**src/rtl/alu_md_pkg.sv**
```systemverilog
// Shared types for the iterative RV32M multiply/divide unit.
// Op encoding follows RV32M funct3 so the decoder can pass it straight through.
package alu_md_pkg;

  localparam int REG_LEN = 32;

  typedef enum logic [2:0] {
    MD_MUL    = 3'b000,
    MD_MULH   = 3'b001,
    MD_MULHSU = 3'b010,
    MD_MULHU  = 3'b011,
    MD_DIV    = 3'b100,
    MD_DIVU   = 3'b101,
    MD_REM    = 3'b110,
    MD_REMU   = 3'b111
  } md_op_e;

  typedef enum logic [1:0] {
    MD_IDLE = 2'd0,
    MD_CALC = 2'd1,
    MD_FIX  = 2'd2,
    MD_DONE = 2'd3
  } md_state_e;

  // Control captured at the accepting edge and held for the whole operation
  typedef struct packed {
    md_op_e op;
    logic   neg1;     // rs1 was negative (remainder sign)
    logic   neg_res;  // product / quotient must be negated
    logic   ovf;      // signed most-negative / -1 division
  } md_ctl_t;

  function automatic logic op_signed1(md_op_e op);
    return op inside {MD_MUL, MD_MULH, MD_MULHSU, MD_DIV, MD_REM};
  endfunction

  function automatic logic op_signed2(md_op_e op);
    return op inside {MD_MUL, MD_MULH, MD_DIV, MD_REM};
  endfunction

  function automatic logic op_is_div(md_op_e op);
    return op[2];
  endfunction

endpackage

```
**src/rtl/alu_md.sv**
```systemverilog
// Iterative multiply/divide: one bit per cycle on operand magnitudes, then a
// single fix-up cycle for signs and RV32M divide corner cases.
module alu_md
  import alu_md_pkg::*;
#(
  parameter int XLEN = REG_LEN
) (
  input  logic            clk,
  input  logic            rst,
  input  logic            start,
  input  logic            kill,
  input  logic [2:0]      md_op,
  input  logic [XLEN-1:0] md_in1,
  input  logic [XLEN-1:0] md_in2,
  output logic            busy,
  output logic            done,
  output logic [XLEN-1:0] md_out
);

  localparam int CW = $clog2(XLEN) + 1;
  localparam logic [XLEN-1:0] MIN_NEG = {1'b1, {(XLEN-1){1'b0}}};

  md_state_e         state;
  logic [CW-1:0]     cnt;
  md_ctl_t           ctl;
  logic [XLEN-1:0]   rs1;
  logic [XLEN-1:0]   opnd;   // multiplicand for mul, divisor for div
  logic [2*XLEN-1:0] acc;    // {hi, lo}: product, or {remainder, quotient}

  // Operand decode at the accepting edge
  md_op_e          op_in;
  logic            neg1_in, neg2_in, ovf_in;
  logic [XLEN-1:0] mag1_in, mag2_in;

  always_comb begin
    op_in   = md_op_e'(md_op);
    neg1_in = op_signed1(op_in) & md_in1[XLEN-1];
    neg2_in = op_signed2(op_in) & md_in2[XLEN-1];
    mag1_in = neg1_in ? -md_in1 : md_in1;
    mag2_in = neg2_in ? -md_in2 : md_in2;
    ovf_in  = (op_in == MD_DIV || op_in == MD_REM) &&
              (md_in1 == MIN_NEG) && (&md_in2);
  end

  // One iteration step for each datapath
  logic [XLEN:0]     mul_sum;
  logic [XLEN:0]     div_sh, div_diff;
  logic [2*XLEN-1:0] mul_next, div_next, step;

  always_comb begin
    mul_sum  = {1'b0, acc[2*XLEN-1:XLEN]} + (acc[0] ? {1'b0, opnd} : '0);
    mul_next = {mul_sum, acc[XLEN-1:1]};
    div_sh   = acc[2*XLEN-1:XLEN-1];
    div_diff = div_sh - {1'b0, opnd};
    // Restoring: keep the shifted remainder when the trial subtract underflows
    div_next = div_diff[XLEN] ? {div_sh[XLEN-1:0], acc[XLEN-2:0], 1'b0}
                              : {div_diff[XLEN-1:0], acc[XLEN-2:0], 1'b1};
    step     = op_is_div(ctl.op) ? div_next : mul_next;
  end

  // Sign correction and special cases applied in FIX
  logic [2*XLEN-1:0] prod;
  logic [XLEN-1:0]   quo, rem, result;

  always_comb begin
    prod = ctl.neg_res ? -acc : acc;
    quo  = ctl.neg_res ? -acc[XLEN-1:0] : acc[XLEN-1:0];
    rem  = ctl.neg1 ? -acc[2*XLEN-1:XLEN] : acc[2*XLEN-1:XLEN];
    if (opnd == '0) begin
      quo = '1;
      rem = rs1;
    end else if (ctl.ovf) begin
      quo = rs1;
      rem = '0;
    end
    case (ctl.op)
      MD_MUL:                      result = prod[XLEN-1:0];
      MD_MULH, MD_MULHSU, MD_MULHU: result = prod[2*XLEN-1:XLEN];
      MD_DIV, MD_DIVU:             result = quo;
      default:                     result = rem;
    endcase
  end

  always_ff @(posedge clk) begin
    if (rst) begin
      state  <= MD_IDLE;
      cnt    <= '0;
      ctl    <= '0;
      rs1    <= '0;
      opnd   <= '0;
      acc    <= '0;
      busy   <= 1'b0;
      done   <= 1'b0;
      md_out <= '0;
    end else begin
      done <= 1'b0;
      case (state)
        MD_IDLE: begin
          if (start && !kill) begin
            ctl.op      <= op_in;
            ctl.neg1    <= neg1_in;
            ctl.neg_res <= neg1_in ^ neg2_in;
            ctl.ovf     <= ovf_in;
            rs1         <= md_in1;
            opnd        <= op_is_div(op_in) ? mag2_in : mag1_in;
            acc         <= {{XLEN{1'b0}}, (op_is_div(op_in) ? mag1_in : mag2_in)};
            cnt         <= CW'(XLEN - 1);
            state       <= MD_CALC;
            busy        <= 1'b1;
          end
        end
        MD_CALC: begin
          if (kill) begin
            state <= MD_IDLE;
            busy  <= 1'b0;
          end else begin
            acc <= step;
            if (cnt == '0) state <= MD_FIX;
            else           cnt   <= cnt - 1'b1;
          end
        end
        MD_FIX: begin
          if (kill) begin
            state <= MD_IDLE;
            busy  <= 1'b0;
          end else begin
            md_out <= result;
            done   <= 1'b1;
            state  <= MD_DONE;
          end
        end
        default: begin
          busy  <= 1'b0;
          state <= MD_IDLE;
        end
      endcase
    end
  end

endmodule

```
**config.mk**
```make
export PLATFORM = ihp-sg13g2
export DESIGN_NAME = alu_md
export DESIGN_NICKNAME = d
export VERILOG_FILES = /design/src/rtl/alu_md_pkg.sv /design/src/rtl/alu_md.sv
export SDC_FILE = /design/constraint.sdc
export NUM_CORES = 1
export LEC_CHECK = 0
export BUFFER_PORTS_ARGS = -buffer_cell sg13g2_buf_2
export CAP_MARGIN = 20
export CORE_MARGIN = 30
export CORE_UTILIZATION = 40
export DETAILED_ROUTE_END_ITERATION = 12
export GPL_TIMING_DRIVEN = 1
export SLEW_MARGIN = 0
export SYNTH_ARGS = -nofsm -noshare
export SYNTH_HDL_FRONTEND = slang
export SYNTH_SLANG_ARGS = --single-unit
```
**constraint.sdc**
```tcl
create_clock -name clk -period 3 [get_ports clk]
set_input_delay 0.15 -clock clk [delete_from_list [all_inputs] [get_ports clk]]
set_output_delay 0.15 -clock clk [all_outputs]
set_load 0.05 [all_outputs]
```
==> results of run 1 <==
-- placed cells by master (no fill, tap or decap), types with 66 or more instances in the layout --
cell / netlist / final
nand2_1: 315 / 315
buf_1: 279 / 298
o21ai_1: 292 / 292
nor2_1: 271 / 271
a21oi_1: 259 / 259
xnor2_1: 178 / 178
dfrbpq_1: 176 / 176
tiehi: 1 / 176
buf_2: 41 / 111
inv_1: 89 / 105
nor3_1: 82 / 82
mux2_1: 78 / 78
a221oi_1: 76 / 76
xor2_1: 66 / 66
a22oi_1: 66 / 66
-- timing repair --
| item | CTS | global route |
|---|---|---|
| endpoints found under the setup margin | 0 | 26 |
| gates resized for setup | 0 | 2 |
| hold buffers | 3 | 0 |
| setup buffers | 0 | 13 |
| hold endpoints to repair | 5 | 0 |
-- cell type report --
| class | count | area share |
|---|---|---|
| clock buffers | 49 | 0.0600 |
| clock inverters | 16 | 0.00235 |
| inverters | 93 | 0.0141 |
| multi-input cells | 2070 | 0.568 |
| flip-flops and latches | 176 | 0.233 |
| tie cells | 176 | 0.0345 |
| repair buffers | 415 | 0.0885 |
-- flip-flops by register name, indices dropped and copies added (netlist names) --
| register | flops |
|---|---|
| done | 1 |
| state | 2 |
| acc | 64 |
| ctl | 6 |
| cnt | 6 |
| busy | 1 |
| rs1 | 32 |
| md_out | 32 |
| opnd | 32 |
-- routing by layer --
layer | global-route usage | wire [µm] | vias up
Metal5 | 0 | 199 | -
Metal4 | 0.00493 | 7310 | 32
Metal3 | 0.164 | 43600 | 1121
Metal2 | 0.237 | 43800 | 9548
Metal1 | - | - | 9699
-- synthesized netlist by cell type, types with 15 or more instances --
| cell | instances |
|---|---|
| nand2_1 | 315 |
| o21ai_1 | 292 |
| buf_1 | 279 |
| nor2_1 | 271 |
| a21oi_1 | 259 |
| xnor2_1 | 178 |
| dfrbpq_1 | 176 |
| inv_1 | 89 |
| nor3_1 | 82 |
| mux2_1 | 78 |
| a221oi_1 | 76 |
| a22oi_1 | 66 |
| xor2_1 | 66 |
| nand3_1 | 56 |
| nand2b_1 | 42 |
| buf_2 | 41 |
| a21o_1 | 37 |
| and2_1 | 35 |
| or2_1 | 34 |
| nand4_1 | 31 |
| nor2b_1 | 29 |
| or3_1 | 26 |
| nor4_1 | 24 |
| and3_1 | 22 |
| buf_8 | 22 |
| buf_4 | 18 |
| or4_1 | 15 |
-- where the power goes --
group	internal, W	total [W]	switching, W
combinational	0.000505	0.00137	0.000864
sequential	0.00331	0.00342	0.000108
clock	0.00238	0.00338	0.000998
-- worst max-delay path, cell delays in order, from the launching register on --
cell,delay [ns]
dfrbpq_1,0.24
nand2b_2,0.15
a221oi_1,0.22
o21ai_1,0.14
a221oi_1,0.26
o21ai_1,0.20
a21oi_2,0.19
a21o_2,0.16
nand3_1,0.14
a21o_1,0.18
a221oi_1,0.38
a21oi_1,0.15
a21o_1,0.13
a221oi_1,0.11
o21ai_1,0.10
-- worst min-delay path by stage --
stage               endpoint  slack, ns       start  depth (start not counted)
floorplan             ctl[4]       0.26    md_op[1]                          2
global placement      cnt[5]       0.29      cnt[5]                          2
detailed placement    cnt[5]       0.29      cnt[5]                          2
CTS                   rs1[7]      0.001   md_in1[7]                          3
global route         rs1[19]       0.02  md_in1[19]                          3
finish                rs1[9]       0.06   md_in1[9]                          3
-- logic make-up after synthesis --
kind of cell,synth area share
xor gates and xnor gates,0.106
and+or+nand+nor,0.260
AOI/OAI and AO/OA,0.221
other,0.000218
buffers and inverters,0.111
muxes,0.0430
DFF,0.259
-- through the flow --
step           hold slack (ns)  setup TNS [ns]  setup slack [ns]   util  instance area [µm²]
4_1_cts                0.00114               0             0.114  0.446                36900
3_3_place_gp             0.286               0             0.109  0.417                34600
2_1_floorplan            0.256               0             0.465      -                34600
3_5_place_dp             0.292               0            0.0944  0.417                34600
6_report                0.0562               0             0.128  0.447                37100
5_1_grt                 0.0248         -0.0565           -0.0213  0.447                37100
==> flow_metrics.py, run 1 <==
metrics = {
    "status": {
        "status": "complete, but fails checks",
        "violations": "max-fanout violations",
    },
    "cts": {
        "clock_sinks": 176,
        "cts_tree": "built",
        "ctsLongestPathBuffers": 3,
        "htree_num_levels": 5,
        "cts_root_buffer": "buf_16",
        "numCtsBuffers": 49,
        "clkLatencyLatePin_ns": 0.30,
        "clk_pin_slew_ns": 0.02,
    },
    "route": {
        "drc": 0,
        "drt-total-wl_um": 94900,
        "detail_route.iter0.violations": 1743,
        "routedWlPerCell_um": 31.7,
        "drtPass1Iterations": 5,
        "via_count": 20400,
        "ant_nets": 0,
        "routed_via_density": 6.81,
    },
    "finish": {
        "num-nets-final": 3052,
        "synthToLayoutAreaGrowth_pct": 11.1,
        "layout-drive-gt1-share": 0.0648,
        "num_antenna_cells": 0,
        "n_fill_cell": 5217,
        "seq_area_um2": 8620,
        "multi_input_area_um2": 21000,
        "stdcell_count": 2995,
    },
    "die": {
        "initial_core_util": 0.402,
        "die_w_um": 349,
        "dieArea_um2": 122000,
        "rows": 76,
        "nWellTaps": 0,
        "die_y_um": 349,
        "ios": 105,
        "coreArea_um2": 82900,
    },
    "setup_path": {
        "cp.required_ns": 3.18,
        "reg2reg_setup_slack_ns": 0.13,
        "cp-startpoint": "opnd[1]",
        "r2r_cells": 14,
        "r2r_end": "acc[61]",
        "worstSetupEndpointType": "register",
        "path_class": "register to register",
        "crit_arrival_ns": 3.05,
        "critical_path.max_fanout": 8,
        "crit_path_end": "acc[61]",
        "r2r_start": "opnd[1]",
        "setup.worst_path.start_class": "register",
    },
    "sta": {
        "fin_crit_ns": 2.87,
        "drv_fanout": 1,
        "slew_viol_final": 0,
        "relSlewSlack": 0.723,
        "fin_crit_sh": 0.957,
        "worst_pin_slew_ns": 0.694,
        "hold_viol": 0,
        "skew_ns": 0.00977,
        "finalSetupViolCount": 0,
        "max_freq_mhz": 348,
    },
    "grt": {
        "grt_start_max_net_pins": 17,
        "grt_pass1_vias": 19300,
        "grt_antenna_before_repair": 0,
        "grt.overflow.total": 0,
        "grt_usage": 0.0996,
        "grt_pass1_wl_um": 141000,
    },
    "placement": {
        "placed_cells": 2914,
        "dp_hpwl_um": 78500,
        "portBuffers": 104,
        "place_congestion": 0.550,
    },
    "pwr": {
        "p_leak_nw": 3020,
        "irDropWorstVdd_uv": 6150,
        "total_power_w": 0.00817,
        "p_per_area_nw_per_um2": 221,
    },
    "yosys": {
        "yosysTopAreaCell": "dfrbpq_1",
        "synthCells": 2700,
        "synth_top_area_share": 0.259,
        "synth.distinct_cells": 43,
        "synthFlopType": "dfrbpq_1",
        "avgSynthCellArea_um2": 12.4,
        "yosysWarnings": 1,
        "ys_ff_latch": 176,
        "ys_seq_area_frac": 0.259,
        "synth_area_leaders": "dfrbpq_1 26%, o21ai_1 7.9%, xnor2_1 7.7%",
        "synthesis.area_um2": 33300,
    },
    "min_path": {
        "hp-class": "input pin to register",
    },
    "flow_run": {
        "max-cap-violations": 0,
    },
}
Note: power is estimated with default switching activity, not from simulation.
==> run 2, diff against run 1 <==
PLACE_DENSITY = 0.54   (was default)
==> flow_metrics.py, run 2 (synthesis results as in run 1) <==
metrics = {
    "min_path": {
        "hold_depth": 3,
        "holdPathEnd": "rs1[20]",
        "min-delay-start": "md_in1[20]",
        "hp-class": "input pin to register",
    },
    "grt": {
        "grt_start_max_net_pins": 17,
        "grt_pass1_wl_um": 142000,
        "grt_usage": 0.101,
        "grt.overflow.total": 0,
        "grt_pass1_vias": 19200,
        "grt_antenna_before_repair": 0,
    },
    "setup_path": {
        "cp.required_ns": 3.09,
        "r2r_start": "opnd[11]",
        "path_class": "input pin to register",
        "crit_family": "simple AND/OR/NAND/NOR gates",
        "cp_common_cell": "nor4_2",
        "timing.critical_path.cells": "dlygate4sd3_1, buf_2, or2_1, nor4_2, nand4_1, buf_2, or4_1, or3_1, nor4_2, nand3_1, nor4_2, and3_1, nand2b_2, nand2_1, a221oi_1, a221oi_1",
        "critical_path.max_fanout": 4,
        "r2r_end": "acc[47]",
        "r2r_cells": 16,
        "crit_path_top_delay_cell": "dlygate4sd3_1",
        "critPathMaxStageDelay_ns": 0.37,
        "reg2reg_setup_slack_ns": 0.23,
        "crit_arrival_ns": 2.95,
        "worstSetupEndpointType": "register",
        "setup.worst_path.start_class": "input pin",
        "cp_num_buf_inv": 3,
    },
    "cts": {
        "cts_root_buffer": "buf_16",
        "ctsLongestPathBuffers": 3,
        "cts_tree": "built",
        "clk_pin_slew_ns": 0.02,
        "htree_num_levels": 5,
        "clkLatencyLatePin_ns": 0.31,
        "numCtsBuffers": 49,
        "clock_sinks": 176,
    },
    "sta": {
        "hold_viol": 0,
        "relSlewSlack": 0.695,
        "worst_pin_slew_ns": 0.766,
        "fin_crit_ns": 2.86,
        "final.setup.tns_ns": 0,
        "drv_fanout": 1,
        "finalSetupViolCount": 0,
        "max_freq_mhz": 350,
        "setup_slack_ns": 0.142,
        "skew_ns": 0.0130,
        "slew_viol_final": 0,
        "fin_crit_sh": 0.953,
        "rsz0062_at_grt": "true",
    },
    "finish": {
        "layout_commonest_cell": "buf_1",
        "regMostFlops": "acc",
        "synthToLayoutAreaGrowth_pct": 13.2,
        "layout-drive-gt1-share": 0.0677,
        "num_antenna_cells": 0,
        "largest_reg_flops": 64,
        "num-nets-final": 3113,
        "mostFrequentLayoutCells": "326 x buf_1, 315 x nand2_1, 292 x o21ai_1",
    },
    "pwr": {
        "irDropWorstVdd_uv": 9930,
        "total_power_w": 0.00818,
        "p_leak_nw": 2970,
        "p_per_area_nw_per_um2": 217,
    },
    "placement": {
        "place_congestion": 0.523,
        "dp_hpwl_um": 79800,
        "portBuffers": 104,
        "place_ws_ns": -0.0952,
    },
    "route": {
        "drt-total-wl_um": 96600,
        "detail_route.iter0.violations": 1462,
        "ant_nets": 0,
        "drc": 0,
        "routedWlPerCell_um": 31.6,
        "routed_via_density": 6.49,
        "drtPass1Iterations": 4,
        "via_count": 19800,
    },
    "die": {
        "nWellTaps": 0,
        "die_y_um": 349,
        "rows": 76,
        "die_w_um": 349,
        "initial_core_util": 0.402,
        "dieArea_um2": 122000,
        "coreArea_um2": 82900,
        "ios": 105,
    },
    "status": {
        "violations": "max-fanout violations",
        "status": "complete, but fails checks",
    },
    "flow_run": {
        "max-cap-violations": 0,
    },
}
-- run 2: cell types whose count changed in the layout (fill, tap and decap cells not counted) --
cell	previous run	this run
buf_2	111	120
a21oi_2	5	7
dlygate4sd3_1	3	25
buf_4	1	3
buf_1	298	326
a21oi_1	259	257
-- run 2: metal layers --
metal | vias up | track usage | routed length, µm
Metal5 | - | 0 | 0
Metal2 | 9321 | 0.241 | 47400
Metal4 | 0 | 0.00427 | 5080
Metal3 | 692 | 0.167 | 44100
Metal1 | 9822 | - | -
-- run 2: worst register-to-register path, delay by kind of cell, from the launching register on --
kind            cells  stage delay, ns
buf+inv             2            0.32
xor+xnor            1            0.13
flops               1            0.20
simple gates        8            1.22
compound gates      5            0.77
-- run 2: cell type report --
type,instances,area (µm²)
timing repair buffer,476,3950
inverter,93,521
clock inverter,16,87.1
tie,176,1280
fill,5261,45100
sequential,176,8620
multi-input combinational,2070,21100
clock buffer,49,2220
-- run 2: stage by stage --
stage          utilization  instances  area [µm²]  hold slack (ns)
6_report             0.455       3056       37700           0.0715
3_3_place_gp         0.421       2951       34900            0.288
3_5_place_dp         0.421       2951       34900            0.289
4_1_cts              0.453       3041       37600          0.00202
5_1_grt              0.455       3056       37700           0.0471
2_1_floorplan            -       2875       34600            0.256
-- run 2: how the worst max path moves through the flow --
stage | startpoint | end | slack, ns | cells after the start
5_1_grt | opnd[10] | acc[59] | -0.04 | 18
4_1_cts | md_in1[6] | acc[31] | 0.03 | 15
3_3_place_gp | md_in1[0] | acc[31] | 0.005 | 14
3_5_place_dp | md_in1[0] | acc[31] | -0.1 | 14
6_report | md_in1[7] | acc[31] | 0.14 | 16
2_1_floorplan | acc[32] | md_out[31] | 0.47 | 22
-- run 2: report_power, final --
part / switching (W) / total, W / internal [W]
sequential: 0.0000960 / 0.00341 / 0.00331
clock: 0.000984 / 0.00337 / 0.00238
combinational: 0.000880 / 0.00141 / 0.000529
-- run 2: repair_timing --
action / 4_1_cts / 5_1_grt
hold buffers: 25 / 0
endpoints found under the hold margin: 26 / 0
setup buffers: 0 / 15
resized for setup: 0 / 6
setup endpoints to repair: 0 / 31
==> run 3, diff against run 2 <==
CORE_MARGIN = 24   (was 30)
PLACE_DENSITY = default   (was 0.54)
PLACE_DENSITY_LB_ADDON = 0.15   (was default)
==> flow_metrics.py, run 3 (synthesis results as in run 1) <==
metrics = {
    "finish": {
        "mostFrequentLayoutCells": "315 x nand2_1, 310 x buf_1, 292 x o21ai_1",
        "num_antenna_cells": 0,
        "layout_commonest_cell": "nand2_1",
        "num-nets-final": 3070,
        "stdcell_count": 3013,
        "largest_reg_flops": 64,
        "layout-drive-gt1-share": 0.0664,
        "regMostFlops": "acc",
        "synthToLayoutAreaGrowth_pct": 11.5,
    },
    "grt": {
        "grt_antenna_before_repair": 0,
        "grt_start_max_net_pins": 17,
        "grt_pass1_vias": 19200,
        "grt_pass1_wl_um": 141000,
        "grt.overflow.total": 0,
        "grt_usage": 0.109,
    },
    "sta": {
        "fin_hold_ws_ns": 0.0577,
        "drv_fanout": 1,
        "max_freq_mhz": 344,
        "fin_crit_ns": 2.90,
        "finalSetupViolCount": 0,
        "worst_pin_slew_ns": 0.480,
        "hold_viol": 0,
        "slew_viol_final": 0,
        "skew_ns": 0.0256,
        "setup_slack_ns": 0.0962,
        "final.setup.tns_ns": 0,
        "relSlewSlack": 0.809,
        "fin_crit_sh": 0.968,
    },
    "route": {
        "via_count": 19700,
        "routedWlPerCell_um": 31.7,
        "detail_route.iter0.violations": 1499,
        "routed_via_density": 6.54,
        "drt-total-wl_um": 95700,
        "ant_nets": 0,
        "drc": 0,
        "drtPass1Iterations": 5,
    },
    "setup_path": {
        "timing.critical_path.cells": "or4_1, nor4_2, nand4_1, nor4_2, nand4_1, or4_1, nand2b_1, buf_2, o21ai_1, xnor2_1, nor2_1, a221oi_1, buf_1, a21oi_1",
        "cp-startpoint": "acc[0]",
        "crit_path_end": "md_out[13]",
        "critical_path.max_fanout": 8,
        "r2r_end": "md_out[13]",
        "r2r_cells": 14,
        "critPathMaxStageDelay_ns": 0.30,
        "worstSetupEndpointType": "register",
        "path_depth": 14,
        "setup.worst_path.start_class": "register",
        "crit_path_top_delay_cell": "nor4_2",
        "cp.required_ns": 3.19,
        "path_class": "register to register",
        "reg2reg_setup_slack_ns": 0.1,
        "crit_arrival_ns": 3.09,
        "r2r_start": "acc[0]",
        "cp_num_buf_inv": 2,
        "crit_family": "simple AND/OR/NAND/NOR gates",
    },
    "placement": {
        "placed_cells": 2939,
        "place_congestion": 0.536,
        "place_ws_ns": -0.0186,
        "portBuffers": 104,
        "dp_hpwl_um": 79600,
    },
    "status": {
        "status": "complete, but fails checks",
        "violations": "max-fanout violations",
    },
    "cts": {
        "numCtsBuffers": 49,
        "ctsLongestPathBuffers": 3,
        "clk_pin_slew_ns": 0.02,
        "htree_num_levels": 5,
        "cts_root_buffer": "buf_16",
        "clock_sinks": 176,
        "clkLatencyLatePin_ns": 0.32,
        "cts_tree": "built",
    },
    "pwr": {
        "p_per_area_nw_per_um2": 219,
        "irDropWorstVdd_uv": 11600,
        "p_leak_nw": 2930,
    },
    "die": {
        "die_y_um": 337,
        "rows": 75,
        "coreArea_um2": 81800,
        "die_w_um": 337,
        "initial_core_util": 0.408,
        "dieArea_um2": 113000,
        "nWellTaps": 0,
        "ios": 105,
    },
    "flow_run": {
        "max-cap-violations": 0,
    },
    "min_path": {
        "hp-class": "input pin to register",
    },
}
-- run 3: worst reg2reg max path, delay by kind of cell (launching register included) --
kind | cells | stage delay [ns]
AND/OR/NAND/NOR | 8 | 1.69
XOR/XNOR | 1 | 0.14
flip-flops | 1 | 0.19
AO/OA/AOI/OAI | 3 | 0.44
buffers and inverters | 2 | 0.33
-- run 3: metrics by stage --
stage               power (W)  area, µm²  utilization
global route          0.00844      37200        0.455
detailed placement    0.00477      34800        0.425
CTS                   0.00816      37100        0.454
finish                0.00815      37200        0.455
floorplan             0.00440      34600            -
global placement      0.00475      34800        0.425
-- run 3: metal layers --
metal,vias to the layer above,routed length (µm),global-route usage
Metal1,9743,-,-
Metal4,16,6000,0.00698
Metal2,9134,44300,0.250
Metal3,798,45200,0.184
Metal5,-,146,0.000302
-- run 3: report_power, final --
part	switching [W]	internal [W]
Clock	0.000985	0.00238
Sequential	0.0000941	0.00331
Combinational	0.000869	0.000509
-- run 3: layout make-up --
cell class	count	area, µm²
fillers	5163	44600
tie cells	176	1280
clock inverters	16	87.1
inverters	93	521
flip-flops and latches	176	8620
repair buffers	433	3430
clock buffers	49	2220
multi-input cells	2070	21000
-- run 3: worst min-delay path by stage --
stage	from	endpoint	slack, ns	depth (start not counted)
3_3_place_gp	cnt[5]	cnt[5]	0.29	2
6_report	md_in1[18]	rs1[18]	0.06	3
2_1_floorplan	md_op[1]	ctl[4]	0.26	2
5_1_grt	md_in1[28]	rs1[28]	0.007	3
4_1_cts	md_in1[10]	rs1[10]	0.002	3
3_5_place_dp	cnt[5]	cnt[5]	0.29	2
-- run 3: repair_timing --
item,in CTS,in global routing
hold buffers,2,0
gates resized for setup,0,1
endpoints found under the setup margin,0,26
endpoints found under the hold margin,3,0
setup buffers,0,7
